**src/rtl/inst_buffer_pkg.sv**
```systemverilog
// Shared GPGPU sizing and the fill slot selection used by every warp buffer.
// Pure declarations: no latency and no flow control.
package inst_buffer_pkg;

    localparam int GPU_NUM_WARP     = 4;
    localparam int GPU_NUM_WARP_LOG = 2;
    localparam int GPU_INST_WIDTH   = 32;
    localparam int GPU_PC_WIDTH     = 32;

    typedef enum logic [1:0] {
        SLOT_ENTRY0 = 2'd0,
        SLOT_ENTRY1 = 2'd1,
        SLOT_NONE   = 2'd2
    } fillSlot_e;

    // Entry 0 is preferred; both occupied means the fill has nowhere to go.
    function automatic fillSlot_e pickSlot(input logic valid0, input logic valid1);
        fillSlot_e slot;
        slot = SLOT_NONE;
        if (!valid1) slot = SLOT_ENTRY1;
        if (!valid0) slot = SLOT_ENTRY0;
        return slot;
    endfunction

endpackage

```
**src/rtl/inst_buffer_warp.sv**
```systemverilog
// Two-entry instruction store for one warp; fill/issue/flush take effect at the next edge.
// No backpressure: a fill into a full warp is dropped and reported on fillDrop.
module inst_buffer_warp
    import inst_buffer_pkg::*;
#(
    parameter int INST_WIDTH = GPU_INST_WIDTH,
    parameter int PC_WIDTH   = GPU_PC_WIDTH
) (
    input  logic                     clk,
    input  logic                     reset,
    input  logic                     fillEn,
    input  logic [INST_WIDTH-1:0]    fillInst,
    input  logic [PC_WIDTH-1:0]      fillPc,
    input  logic                     issueEn,
    input  logic                     issueEntry,
    input  logic                     flushEn,
    output logic [1:0]               entryValid,
    output logic [1:0][INST_WIDTH-1:0] entryInst,
    output logic [1:0][PC_WIDTH-1:0] entryPc,
    output logic                     fillDrop
);

    fillSlot_e slot;

    // Slot choice looks at occupancy before this cycle's issue, so a slot
    // freed by an issue only becomes fillable on the following cycle.
    assign slot     = pickSlot(entryValid[0], entryValid[1]);
    assign fillDrop = fillEn && (slot == SLOT_NONE);

    always_ff @(posedge clk) begin
        if (reset || flushEn) begin
            entryValid <= '0;
        end else begin
            if (issueEn) entryValid[issueEntry] <= 1'b0;
            if (fillEn && (slot == SLOT_ENTRY0)) entryValid[0] <= 1'b1;
            if (fillEn && (slot == SLOT_ENTRY1)) entryValid[1] <= 1'b1;
        end
    end

    always_ff @(posedge clk) begin
        if (fillEn && (slot == SLOT_ENTRY0)) begin
            entryInst[0] <= fillInst;
            entryPc[0]   <= fillPc;
        end
        if (fillEn && (slot == SLOT_ENTRY1)) begin
            entryInst[1] <= fillInst;
            entryPc[1]   <= fillPc;
        end
    end

endmodule

```
**src/rtl/inst_buffer.sv**
```systemverilog
// Per-warp two-entry instruction buffer feeding the issue arbiter; issue output is registered (1 cycle).
// No backpressure: fills to a full warp are dropped and flagged on the sticky overflow_o.
module inst_buffer
    import inst_buffer_pkg::*;
#(
    parameter int NUM_WARP     = GPU_NUM_WARP,
    parameter int NUM_WARP_LOG = GPU_NUM_WARP_LOG,
    parameter int INST_WIDTH   = GPU_INST_WIDTH,
    parameter int PC_WIDTH     = GPU_PC_WIDTH
) (
    input  logic                    clk,
    input  logic                    reset,
    input  logic                    fill_valid_i,
    input  logic [NUM_WARP_LOG-1:0] fill_warp_i,
    input  logic [INST_WIDTH-1:0]   fill_inst_i,
    input  logic [PC_WIDTH-1:0]     fill_pc_i,
    input  logic [NUM_WARP-1:0]     depReady0_i,
    input  logic [NUM_WARP-1:0]     depReady1_i,
    input  logic                    issue_valid_i,
    input  logic [NUM_WARP_LOG-1:0] issue_warp_i,
    input  logic                    issue_entry_i,
    input  logic                    flush_i,
    input  logic [NUM_WARP_LOG-1:0] flush_warp_i,
    output logic [NUM_WARP-1:0]     ReadyVector0_o,
    output logic [NUM_WARP-1:0]     ReadyVector1_o,
    output logic [NUM_WARP_LOG-1:0] preWarp_o,
    output logic [NUM_WARP-1:0]     full_o,
    output logic                    issue_valid_o,
    output logic [INST_WIDTH-1:0]   issue_inst_o,
    output logic [PC_WIDTH-1:0]     issue_pc_o,
    output logic [NUM_WARP_LOG-1:0] issue_warp_o,
    output logic                    overflow_o
);

    logic [1:0]                 warpValid [NUM_WARP];
    logic [1:0][INST_WIDTH-1:0] warpInst  [NUM_WARP];
    logic [1:0][PC_WIDTH-1:0]   warpPc    [NUM_WARP];
    logic [NUM_WARP-1:0]        fillDrop;
    logic                       issueTaken;

    // A flush of the issuing warp wins; issuing an empty entry is a no-op.
    assign issueTaken = issue_valid_i
                     && !(flush_i && (flush_warp_i == issue_warp_i))
                     && warpValid[issue_warp_i][issue_entry_i];

    for (genvar w = 0; w < NUM_WARP; w++) begin : g_warp
        logic isFlush;
        logic isFill;
        logic isIssue;

        assign isFlush = flush_i && (flush_warp_i == NUM_WARP_LOG'(w));
        assign isFill  = fill_valid_i && (fill_warp_i == NUM_WARP_LOG'(w)) && !isFlush;
        assign isIssue = issueTaken && (issue_warp_i == NUM_WARP_LOG'(w));

        inst_buffer_warp #(
            .INST_WIDTH (INST_WIDTH),
            .PC_WIDTH   (PC_WIDTH)
        ) u_warp (
            .clk        (clk),
            .reset      (reset),
            .fillEn     (isFill),
            .fillInst   (fill_inst_i),
            .fillPc     (fill_pc_i),
            .issueEn    (isIssue),
            .issueEntry (issue_entry_i),
            .flushEn    (isFlush),
            .entryValid (warpValid[w]),
            .entryInst  (warpInst[w]),
            .entryPc    (warpPc[w]),
            .fillDrop   (fillDrop[w])
        );

        assign ReadyVector0_o[w] = warpValid[w][0] & depReady0_i[w];
        assign ReadyVector1_o[w] = warpValid[w][1] & depReady1_i[w];
        assign full_o[w]         = warpValid[w][0] & warpValid[w][1];
    end

    always_ff @(posedge clk) begin
        if (reset) begin
            issue_valid_o <= 1'b0;
            issue_inst_o  <= '0;
            issue_pc_o    <= '0;
            issue_warp_o  <= '0;
            preWarp_o     <= '0;
            overflow_o    <= 1'b0;
        end else begin
            issue_valid_o <= issueTaken;
            overflow_o    <= overflow_o | (|fillDrop);
            if (issueTaken) begin
                issue_inst_o <= warpInst[issue_warp_i][issue_entry_i];
                issue_pc_o   <= warpPc[issue_warp_i][issue_entry_i];
                issue_warp_o <= issue_warp_i;
                preWarp_o    <= issue_warp_i;
            end
        end
    end

endmodule

```
**config.mk**
```make
export PLATFORM = asap7
export DESIGN_NAME = inst_buffer
export DESIGN_NICKNAME = d
export VERILOG_FILES = /design/src/rtl/inst_buffer_pkg.sv /design/src/rtl/inst_buffer_warp.sv /design/src/rtl/inst_buffer.sv
export SDC_FILE = /design/constraint.sdc
export NUM_CORES = 1
export LEC_CHECK = 0
export ABC_AREA = 1
export BUFFER_PORTS_ARGS = -buffer_cell BUFx2_ASAP7_75t_R
export CORE_MARGIN = 1
export CORE_UTILIZATION = 50
export CORNER = TC
export DETAILED_ROUTE_END_ITERATION = 8
export GPL_TIMING_DRIVEN = 0
export PLACE_DENSITY = 0.72
export REMOVE_ABC_BUFFERS = 1
export SLEW_MARGIN = 10
export SYNTH_ARGS = -nofsm -noshare
export SYNTH_HDL_FRONTEND = slang
export SYNTH_SLANG_ARGS = --single-unit
```
**constraint.sdc**
```tcl
# times in ps, capacitances in fF
create_clock -name clk -period 269 [get_ports clk]
set_input_delay 0 -clock clk [delete_from_list [all_inputs] [get_ports clk]]
set_output_delay 0 -clock clk [all_outputs]
set_load 3 [all_outputs]
```
# Word-level counts from Yosys, hierarchy flattened
# Index checks and enable logic that the tools add are counted.
# W data, S select, Z words.
# word_totals
output_inout_bits	82
elab_cells	163
ff_bits	588
inputBits	84
# op_classes
muxes	37
bitwise	19
reduce_logical	57
eq_ne	18
n_lt_le_gt_ge	3
# ops
op	count
$bmux W64 S2	2
$mux W64	4
$mux W32	4
$logic_and A1 B1 Y1	32
$mux W2	14
$eq A2 B2 Y1 const B	10
$reduce_bool A2 Y1	8
$eq A2 B1 Y1 const B	7
$logic_not A2 Y1	7
$and A1 B1 Y1	12
$mux W1	11
$and A2 B2 Y2	4
$logic_not A1 Y1	5
$bmux W2 S2	1
$logic_or A1 B1 Y1	4
$reduce_or A4 Y1	1
$ge A3 B3 Y1 const B	1
$not A2 Y3	1
$eq A2 B2 Y1	1
$lt A1 B2 Y1 const B	1
$not A2 Y2	1
$demux W1 S1	1
$ge A1 B1 Y1 const B	1
$or A1 B1 Y1	1

# Depth between registers and ports, before layout
# Gate-level depths: netlist of run 1.
# logic_depth
depth_word	10
mapped_depth	11

# By module
# A second synthesis of run 1 with hierarchy kept.
# unflattened
cells_unflattened	4019
area_unflattened_um2	524.588
# by_module_without_submodules
mod	cells_each	area_per_inst_um2	n_inst
inst_buffer_warp	636	96.709	4
inst_buffer	1475	137.752	1

# Worst setup path before layout of run 1
# No wires, ideal clock.
# synth_timing
kind	reg-to-reg
from	register g_warp[0].u_warp.entryValid[0]
to	register issue_inst_o[14]
setup_time_ps	20.2
stages_incl_launch_ff	11
t_arrival_ps	260.8
setup_slack_ps	-12.0
period_less_slack_ps	281.0
path_cell_list	DFFHQNx1 > INVx1 > NAND2x1 > AOI21x1 > OAI21x1 > AOI21x1 > INVx2 > BUFx3 > BUFx6f > AO21x1 > NOR2x1
# synth_via
elab_chain_cells	6
# synth_lines
item	line	text
start, declared	inst_buffer_warp.sv:17	output logic [1:0] entryValid,
start signal, assigned	inst_buffer_warp.sv:32	entryValid <= '0;
start signal, assigned by index	inst_buffer_warp.sv:34	if (issueEn) entryValid[issueEntry] <= 1'b0;
start signal, assigned	inst_buffer_warp.sv:35	if (fillEn && (slot == SLOT_ENTRY0)) entryValid[0] <= 1'b1;
$bmux W2 S2	inst_buffer.sv:44	&& warpValid[issue_warp_i][issue_entry_i];
$mux W2 (implied by the code) (2 in series)	inst_buffer.sv:44	
$mux W1 (implied by the code) (2 in series)	inst_buffer.sv:44	
$logic_and A1 B1 Y1	inst_buffer.sv:44	
end signal, assigned	inst_buffer.sv:90	issue_inst_o <= warpInst[issue_warp_i][issue_entry_i];
end, declared	inst_buffer.sv:29	output logic [INST_WIDTH-1:0] issue_inst_o,
# Every way passes these cells. The select of a mux whose other input is x is not followed.
# A chain may end at the register's enable or synchronous reset.

# Worst setup path after layout of run 1
# layout_timing
from	register g_warp[3].u_warp.entryValid[0]
to	register issue_pc_o[26]
# layout_via
elab_chain_cells	6
# layout_lines
item	line	text
start, declared	inst_buffer_warp.sv:17	
start signal, assigned	inst_buffer_warp.sv:32	
start signal, assigned by index	inst_buffer_warp.sv:34	
start signal, assigned	inst_buffer_warp.sv:35	
$bmux W2 S2	inst_buffer.sv:44	
$mux W2 (implied by the code) (2 in series)	inst_buffer.sv:44	
$mux W1 (implied by the code) (2 in series)	inst_buffer.sv:44	
$logic_and A1 B1 Y1	inst_buffer.sv:44	
end signal, assigned	inst_buffer.sv:91	issue_pc_o <= warpPc[issue_warp_i][issue_entry_i];
end, declared	inst_buffer.sv:30	output logic [PC_WIDTH-1:0] issue_pc_o,
# Every way passes these cells. The select of a mux whose other input is x is not followed.

==> results_dict.tcl, run 1 <==
set metrics [dict create \
    rows 101 \
    drv_slew 0 \
    clock-root-buffer "BUFx8" \
    cts_tree "done" \
    synth-simple-area-share 0.160 \
    crit_path_end_kind "flop" \
    timing.fmax_mhz 3120 \
    synth_top_area_frac 0.450 \
    n_antenna_cell 0 \
    min_from "fill_pc_i[20]" \
    synth_comb_area_leader "compound AO/OA/AOI/OAI gates" \
    drtIter0Drc 520 \
    clockPowerShare 0.270 \
    grt_overflow 0 \
    wirelength_um 9410 \
    cp.required_ps 358 \
    min_period_ps 321 \
    cp-start-kind "flop" \
    grt_use_total 0.123 \
    ff2ff_setup_slack_ps -52 \
    final_nets 3845 \
    worst_slack_ps -51.8 \
    syn_avg_cell_area_um2 0.121 \
    synthAdderAreaFrac 0 \
    crit_buf_inv 7 \
    netlist_instances 3161 \
    drive_above_1_share 0.235 \
    routedWlPerCell_um 2.33 \
    synthFlopType "DFFHQNx1" \
    cts_buffers 31 \
    regArea_um2 171 \
    multiInputGateArea_um2 165 \
    synth_area_um2 381 \
    core_area_um2 751 \
    p_sw_frac 0.264 \
    holdPathEnd "g_warp[1].u_warp.entryPc[20]" \
    leakage_uw 0.449 \
    min_path_type "primary input to flop" \
    p_switching_uw 1810 \
    drc 0 \
    setup_viol 182 \
    area_growth_pct 22.1 \
    slowest_delay_ps 75 \
    r2r_start "g_warp[3].u_warp.entryValid[0]" \
    fp.dieH_um 29.6 \
    grt_pass1_vias 26700 \
    min_path_cells 7 \
    hold_viol 0 \
    synth-xor-area-share 0.000421 \
    worstMarginPinSlew_ps 188 \
    p_comb_frac 0.209 \
    num_io_pins 166 \
    irDropWorstVdd_mv 6.73 \
    detail_route.first_pass.iterations 4 \
    slew_headroom 0.412 \
    grt_start_max_net_pins 37 \
    path_max_fanout 7 \
    htreeDepth 1 \
    synthMostInstantiatedCell "INVx1" \
    outcome "finished with violations" \
    ant_nets 0 \
    synthTopCellsByArea "DFFHQNx1 (45%), AO21x1 (13%), NOR2x1 (12%), AO22x1 (8.8%), INVx1 (7.6%)" \
    synth-warning-count 1 \
    crit_family "buffers and inverters" \
    yosysTopAreaCell "DFFHQNx1" \
    clock-sinks 588 \
    seq_area_frac_synth 0.450 \
    synth.ff_latch_count 588 \
    dpl.hpwl_um 5800 \
    utilization 0.619 \
    worst_path_max_delay_cell "DFFHQNx3" \
    clock_path_buffers 3 \
    timing.rr.end "issue_pc_o[26]" \
    finalCritPeriodShare 1.19 \
    path_clk_slew_ps 25 \
    via_per_inst 7.21 \
    total_power_uw 6860 \
    clock_latency_ps 108 \
    critPathKind "flop to flop" \
    timing.max_cap.violations 0 \
    start_util 0.508 \
    reg2reg_depth 13 \
    p_per_area_nw_per_um2 14700 \
    ys_top_cells_by_count "INVx1 (664), DFFHQNx1 (588), AO21x1 (578), NOR2x1 (524), AO22x1 (256)" \
    die-area_um2 877 \
    grt_pass1_wl_um 13800 \
    p_int_uw 5050 \
    die_width_um 29.6 \
    io_buffers 165 \
    place_congestion 0.528 \
    vias 29100 \
    seq_power_share 0.521 \
    critical_path_arrival_ps 410 \
    synth-compound-area-share 0.269 \
    failed_checks "setup timing" \
    fillers 3719 \
    rsz0062_at_grt "true" \
    ys_types 22 \
    fin_skew_ps 13.5 \
    crit_chain "INVx3, NAND2x1, AOI21x1, OAI21x1, AOI21x1, BUFx10, BUFx12f, BUFx12f, INVx11, BUFx16f, BUFx16f, AO21x1, NOR2x1" \
    async_reset_ff_frac 0 \
]
## worst reg2reg max path: stages, from the launching register on
cell and delay [ps]:
DFFHQNx3 75, INVx3 13, NAND2x1 11, AOI21x1 16, OAI21x1 13, AOI21x1 19, BUFx10 26, BUFx12f 17
BUFx12f 18, INVx11 8, BUFx16f 23, BUFx16f 24, AO21x1 27, NOR2x1 11
## cell type report
type                       instances  area share
tap                              253      0.0159
clock inverter                    12     0.00223
clock buffer                      45      0.0255
multi-input combinational       1689       0.355
sequential                       588       0.369
inverter                         668      0.0639
timing repair buffer             783       0.169
## kinds of logic (layout without fill, tap and decap cells)
| group | Yosys count | after routing |
|---|---|---|
| AO/OA/AOI/OAI | 992 | 992 |
| XOR/XNOR | 1 | 1 |
| buffers and inverters | 884 | 1508 |
| flip-flops | 588 | 588 |
| AND/OR/NAND/NOR | 696 | 696 |
## layout by cell type (no fill, tap or decap), drive strengths merged
| cell type | n |
|---|---|
| OR3 | 5 |
| INV | 680 |
| AOI21 | 17 |
| NAND2 | 17 |
| OR2 | 1 |
| NAND3 | 2 |
| OAI21 | 140 |
| AO21 | 578 |
| BUF | 828 |
| AND3 | 133 |
| DFFHQN | 588 |
| AO22 | 256 |
| XOR2 | 1 |
| AOI221 | 1 |
| NOR2 | 524 |
| AND2 | 14 |
## worst max-delay path by stage
stage	start	slack [ps]	depth (start not counted)	endpoint
2_1_floorplan	g_warp[3].u_warp.entryValid[0]	-522	4	g_warp[3].u_warp.entryInst[32]
3_5_place_dp	g_warp[3].u_warp.entryValid[0]	-256	13	issue_inst_o[1]
6_report	g_warp[3].u_warp.entryValid[0]	-52	13	issue_pc_o[26]
5_1_grt	g_warp[3].u_warp.entryValid[0]	-56	13	issue_pc_o[1]
4_1_cts	g_warp[3].u_warp.entryValid[0]	-46	6	g_warp[3].u_warp.entryPc[16]
3_3_place_gp	issue_entry_i	-1138	7	issue_inst_o[28]
## power groups by stage
| stage | Combinational (µW) | Clock [µW] | Sequential (µW) |
|---|---|---|---|
| CTS | 1410 | 1860 | 3580 |
| detailed placement | 1260 | 0 | 3670 |
| global route | 1510 | 1930 | 3590 |
| floorplan | 1050 | 0 | 3640 |
| finish | 1430 | 1850 | 3570 |
| global placement | 1240 | 0 | 3660 |
## layer usage
layer	wire length, µm	vias to the layer above	global-route usage
M1	-	11200	-
M2	3410	15700	0.295
M3	4600	2000	0.260
M4	1200	187	0.0211
M5	198	0	0.0175
M6	0	0	0
M7	0	-	0
## timing repair
item                                    4_1_cts  5_1_grt
resized for setup                            77       61
pin swaps                                    38       23
hold buffers                                396        2
cloned                                        9       11
setup buffers                                47       42
endpoints found under the setup margin      415      236
hold endpoints to repair                    588        3
## per-stage QoR
step / cell area, µm² / std cells / setup WS, ps / hold WS (ps) / TNS (ps)
floorplan: 365 / 2945 / -522 / -5.29 / -210006
global placement: 384 / 3363 / -1138 / 31.8 / -365056
detailed placement: 409 / 3499 / -256 / 31.9 / -33495
CTS: 458 / 3992 / -46.0 / 0.0294 / -4421
global route: 465 / 4038 / -55.9 / 0.288 / -4848
finish: 465 / 4038 / -51.8 / 3.68 / -4146
## flip-flops by register name, summed over array words and instances (netlist names)
signal / cells
g_warp.u_warp.entryValid: 8
g_warp.u_warp.entryPc: 256
issue_valid_o: 1
issue_inst_o: 32
issue_warp_o: 2
overflow_o: 1
issue_pc_o: 32
g_warp.u_warp.entryInst: 256
(Power assumes the default switching activity.)
==> run 2: changes to the inputs <==
CORE_ASPECT_RATIO = 1.25   (was default)
==> run 2 against run 1 <==
Effect of this change:
- the flow still finishes with violations (setup timing)
- sequential power hardly changed
- clock skew is 0.91 ps lower
- via count hardly changed
- worst setup slack better by 15 ps
- first-iteration DRC count is 1.3% higher
- non-clock buffer count is 7 higher
- register-to-register slack better by 15 ps
- sequential cell count stayed put
==> results_dict.tcl, run 2 (synthesis gave the netlist of run 1 again) <==
set metrics [dict create \
    worstMarginPinSlew_ps 151 \
    grt_start_max_net_pins 50 \
    wirelength_um 9410 \
    path_max_fanout 6 \
    reg2reg_depth 11 \
    timing.rr.end "issue_inst_o[4]" \
    ant_nets 0 \
    crit_buf_inv 5 \
    core_area_um2 758 \
    rows 114 \
    leakage_uw 0.455 \
    io_buffers 165 \
    critPathKind "flop to flop" \
    timing.max_cap.violations 0 \
    routedWlPerCell_um 2.34 \
    dpl.hpwl_um 5780 \
    reg_top3 "g_warp.u_warp.entryInst x256, g_warp.u_warp.entryPc x256" \
    ff2ff_setup_slack_ps -37 \
    min_path_type "primary input to flop" \
    outcome "finished with violations" \
    vias 29100 \
    hold_viol 0 \
    holdPathEnd "g_warp[1].u_warp.entryPc[18]" \
    crit_family "buffers and inverters" \
    grt_overflow 0 \
    slew_headroom 0.528 \
    final_common_cell "INVx1" \
    fp.dieH_um 32.9 \
    grt_pass1_wl_um 13800 \
    n_antenna_cell 0 \
    cp.required_ps 361 \
    die-area_um2 877 \
    finalCritPeriodShare 1.14 \
    min_path_cells 7 \
    cp-start-kind "flop" \
    failed_checks "setup timing" \
    final_nets 3856 \
    setup_viol 189 \
    detail_route.first_pass.iterations 4 \
    cp_common_cell "BUFx12f" \
    num_io_pins 166 \
    htreeDepth 1 \
    r2r_start "g_warp[3].u_warp.entryValid[0]" \
    fillers 3795 \
    fin_skew_ps 12.6 \
    irDropWorstVdd_mv 6.89 \
    worst_path_max_delay_cell "DFFHQNx3" \
    cts_tree "done" \
    crit_chain "INVx3, NAND2x1, AOI21x1, OAI21x1, AOI21x1, BUFx10, BUFx12f, BUFx12f, BUFx12f, AND3x1, NOR2x1" \
    slowest_delay_ps 76 \
    timing.fmax_mhz 3270 \
    grt_use_total 0.121 \
    via_per_inst 7.23 \
    min_from "fill_pc_i[18]" \
    clock_path_buffers 3 \
    critical_path_arrival_ps 398 \
    die_width_um 26.7 \
    hold_ws_ps 6.20 \
    utilization 0.617 \
    clock-root-buffer "BUFx8" \
    cts_buffers 30 \
    path_clk_slew_ps 20 \
    drtIter0Drc 527 \
    crit_start "g_warp[3].u_warp.entryValid[0]" \
    clock_latency_ps 104 \
    place_congestion 0.549 \
    drv_slew 0 \
    drive_above_1_share 0.239 \
    start_util 0.503 \
    worst_slack_ps -37.2 \
    drc 0 \
    mostFrequentLayoutCells "INVx1 (655), DFFHQNx1 (587), AO21x1 (578), BUFx2 (556), NOR2x1 (511)" \
    p_per_area_nw_per_um2 14900 \
    area_growth_pct 22.8 \
    crit_path_end_kind "flop" \
    clock-sinks 588 \
    min_period_ps 306 \
    rsz0062_at_grt "true" \
    path_depth 11 \
    grt_pass1_vias 26600 \
]
==> run 2: cell count changes in the layout (fill, tap and decap cells not counted), sizes merged <==
cell / change
CKINVDC: +2
BUF: +8
INV: +1
==> run 2: repair_timing <==
action / CTS / global route
hold buffers: 392 / 1
endpoints found under the hold margin: 568 / 1
setup buffers: 49 / 45
cloned: 13 / 14
endpoints found under the setup margin: 399 / 268
resized for setup: 103 / 68
pin swaps: 25 / 39
==> run 2: worst max-delay path by stage <==
stage / endpoint
2_1_floorplan: g_warp[3].u_warp.entryInst[32]
3_3_place_gp: issue_inst_o[30]
3_5_place_dp: issue_pc_o[29]
4_1_cts: issue_inst_o[4]
5_1_grt: issue_pc_o[29]
6_report: issue_inst_o[4]
==> run 2: metrics by stage <==
step	worst slack, ps	cells	TNS (ps)	area (µm²)	power [µW]
global route	-39.4	4024	-4433	468	7160
CTS	-22.9	3974	-1081	460	6970
detailed placement	-242	3472	-32468	407	4920
finish	-37.2	4024	-3493	468	6990
floorplan	-522	2945	-210006	365	4700
global placement	-1108	3338	-359295	383	4890
==> run 2: area by class of cell <==
type / instances / area, µm² / share of cell area
Clock buffer: 46 / 13.0 / 0.0279
Clock inverter: 10 / 1.31 / 0.00280
Inverter: 668 / 30.1 / 0.0642
Multi-Input combinational cell: 1689 / 166 / 0.354
Sequential cell: 588 / 171 / 0.366
Tap cell: 228 / 6.65 / 0.0142
Timing Repair Buffer: 790 / 78.9 / 0.169
Timing Repair inverter: 5 / 0.642 / 0.00137
==> run 2: metal layers <==
metal  routed length, µm  vias up  track usage
M5                   210        2       0.0192
M3                  4730     1871        0.264
M4                  1090      199       0.0177
M2                  3380    15800        0.285
M7                     1        -     0.000317
M1                     -    11200            -
M6                     5        2     0.000143
==> run 2: power by group <==
part	internal [µW]	total, µW	switching (µW)
clock	1050	1980	932
sequential	3350	3570	220
combinational	751	1440	685
total	5150	6990	1840
==> run 2: tightest hold or removal path: stages <==
cell    delay, ps
BUFx2          15
BUFx2          17
BUFx2          17
BUFx2          17
BUFx2          17
BUFx2          22
AO21x1         22
==> run 3: changes to the inputs <==
CTS_BUF_LIST = BUFx4_ASAP7_75t_R BUFx8_ASAP7_75t_R   (was default)
SLEW_MARGIN = default   (was 10)
==> run 3 against run 2 <==
Effect of this change:
- the run still ends with setup timing unresolved
- worst setup slack gained 13 ps
- global-route usage is essentially flat
- non-clock buffer count shrank 91
- first-iteration DRC count shrank 2.8%
- critical path depth is the same
- worst hold slack lost 0.16 ps
- register-to-register slack gained 13 ps
- design area shrank 0.72%
- clock power grew 10%
- clock skew shrank 6.6 ps
- via count shrank 1.3%
- largest power group unchanged
==> results_dict.tcl, run 3 (synthesis gave the netlist of run 1 again) <==
set metrics [dict create \
    worst_slack_ps -23.8 \
    grt_overflow 0 \
    place_congestion 0.549 \
    crit_path_end_kind "flop" \
    wirelength_um 9170 \
    num_io_pins 166 \
    stdcell_count 4005 \
    detail_route.first_pass.iterations 4 \
    area_growth_pct 21.9 \
    n_antenna_cell 0 \
    ff2ff_setup_slack_ps -24 \
    clock_path_buffers 3 \
    timing.fmax_mhz 3420 \
    htreeDepth 3 \
    dpl.cell_count 3461 \
    timing.max_cap.violations 0 \
    final_common_cell "INVx1" \
    dpl.hpwl_um 5760 \
    p_per_area_nw_per_um2 15500 \
    leakage_uw 0.446 \
    rsz0062_at_grt "true" \
    drive_above_1_share 0.233 \
    hold_viol 0 \
    drv_slew 0 \
    path_max_fanout 7 \
    drtIter0Drc 512 \
    grt_start_max_net_pins 34 \
    grt_pass1_vias 26800 \
    rows 114 \
    mostFrequentLayoutCells "INVx1 (655), DFFHQNx1 (587), AO21x1 (578), NOR2x1 (522), BUFx2 (505)" \
    path_clk_slew_ps 16 \
    clock-sinks 588 \
    core_area_um2 758 \
    slew_headroom 0.531 \
    min_path_type "primary input to flop" \
    finalCritPeriodShare 1.09 \
    grt_use_total 0.122 \
    start_util 0.503 \
    setup_viol 133 \
    outcome "finished with violations" \
    holdPathEnd "g_warp[3].u_warp.entryInst[33]" \
    die-area_um2 877 \
    fin_skew_ps 5.99 \
    critPathKind "flop to flop" \
    routedWlPerCell_um 2.29 \
    failed_checks "setup timing" \
    die_width_um 26.7 \
    clock_latency_ps 90 \
    clock-root-buffer "BUFx8" \
    io_buffers 165 \
    cts_tree "done" \
    total_power_uw 7200 \
    fp.dieH_um 32.9 \
    via_per_inst 7.17 \
    pre_cts_ws_ps -284 \
    final_nets 3812 \
    cts_buffers 69 \
    critical_path_arrival_ps 375 \
    drc 0 \
    fillers 3787 \
    ant_nets 0 \
    reg2reg_depth 11 \
    reg_top3 "g_warp.u_warp.entryInst x256, g_warp.u_warp.entryPc x256" \
    min_from "fill_inst_i[1]" \
    worstMarginPinSlew_ps 150 \
    cp.required_ps 351 \
    grt_pass1_wl_um 13700 \
    timing.rr.end "issue_pc_o[20]" \
    min_period_ps 293 \
    irDropWorstVdd_mv 4.91 \
    r2r_start "g_warp[3].u_warp.entryValid[0]" \
    vias 28700 \
    min_path_cells 6 \
    cp-start-kind "flop" \
]
-- run 3: cell types whose count changed in the layout (fill, tap and decap cells not counted), moves of 11 or more --
cell     change
BUFx10      +24
BUFx12f     -11
BUFx16f     -30
BUFx2       -51
BUFx3       -21
BUFx4       +28
BUFx4f      -17
BUFx6f      -21
BUFx8       +81
NOR2x1      +11
NOR2x2      -11
-- run 3: repair_timing --
action / 4_1_cts / 5_1_grt
setup buffers: 50 / 28
endpoints found under the setup margin: 397 / 184
hold buffers: 341 / 1
gates resized for setup: 120 / 44
hold endpoints to repair: 547 / 1
gates cloned: 10 / 8
pin swaps: 68 / 33
-- run 3: metrics by stage --
step,util,hold WS [ps],instance area (µm²),setup TNS (ps)
2_1_floorplan,-,-5.29,365,-210006
3_3_place_gp,0.506,31.9,383,-359295
3_5_place_dp,0.538,31.6,408,-35856
4_1_cts,0.608,0.0743,460,-541
5_1_grt,0.613,0.229,465,-2552
6_report,0.613,6.04,465,-1985
-- run 3: cell type report --
type	count	area, µm²	share of cell area
flip-flops and latches	588	171	0.369
repair buffers	699	70.4	0.151
multi-input cells	1689	166	0.356
clock inverters	7	0.481	0.00104
inverters	668	30.3	0.0653
clock buffers	113	17.8	0.0383
repair inverters	13	1.91	0.00411
well taps	228	6.65	0.0143
-- run 3: worst max-delay path by stage --
stage                                        start                        endpoint  depth (start not counted)
CTS                 g_warp[3].u_warp.entryValid[0]                  issue_pc_o[29]                         12
finish              g_warp[3].u_warp.entryValid[0]                  issue_pc_o[20]                         11
detailed placement                   issue_entry_i                  issue_pc_o[28]                         13
floorplan           g_warp[3].u_warp.entryValid[0]  g_warp[3].u_warp.entryInst[32]                          4
global route        g_warp[3].u_warp.entryValid[0]                issue_inst_o[17]                         11
global placement                     issue_entry_i                issue_inst_o[30]                          7
-- run 3: critical path, cell delays in order (launching register included) --
cell	delay, ps
DFFHQNx3	74
INVx3	13
NAND2x1	11
AOI21x1	15
OAI21x1	13
AOI21x1	20
BUFx6f	22
BUFx12f	18
BUFx12f	23
BUFx12f	22
AND3x1	28
NOR2x1	11
-- run 3: routing by layer --
layer,wire length [µm],track usage,up-vias,share of wire
M7,1,0,-,0.00011
M2,3330,0.289,15600,0.36
M6,0,0,2,0
M4,1130,0.0228,247,0.12
M1,-,-,11200,-
M3,4470,0.253,1732,0.49
M5,232,0.0263,2,0.025
-- run 3: report_power, final --
group          internal, µW  switching, µW  total, µW
clock network          1260            915       2180
logic                   752            684       1440
registers              3370            217       3580
total                  5380           1820       7200
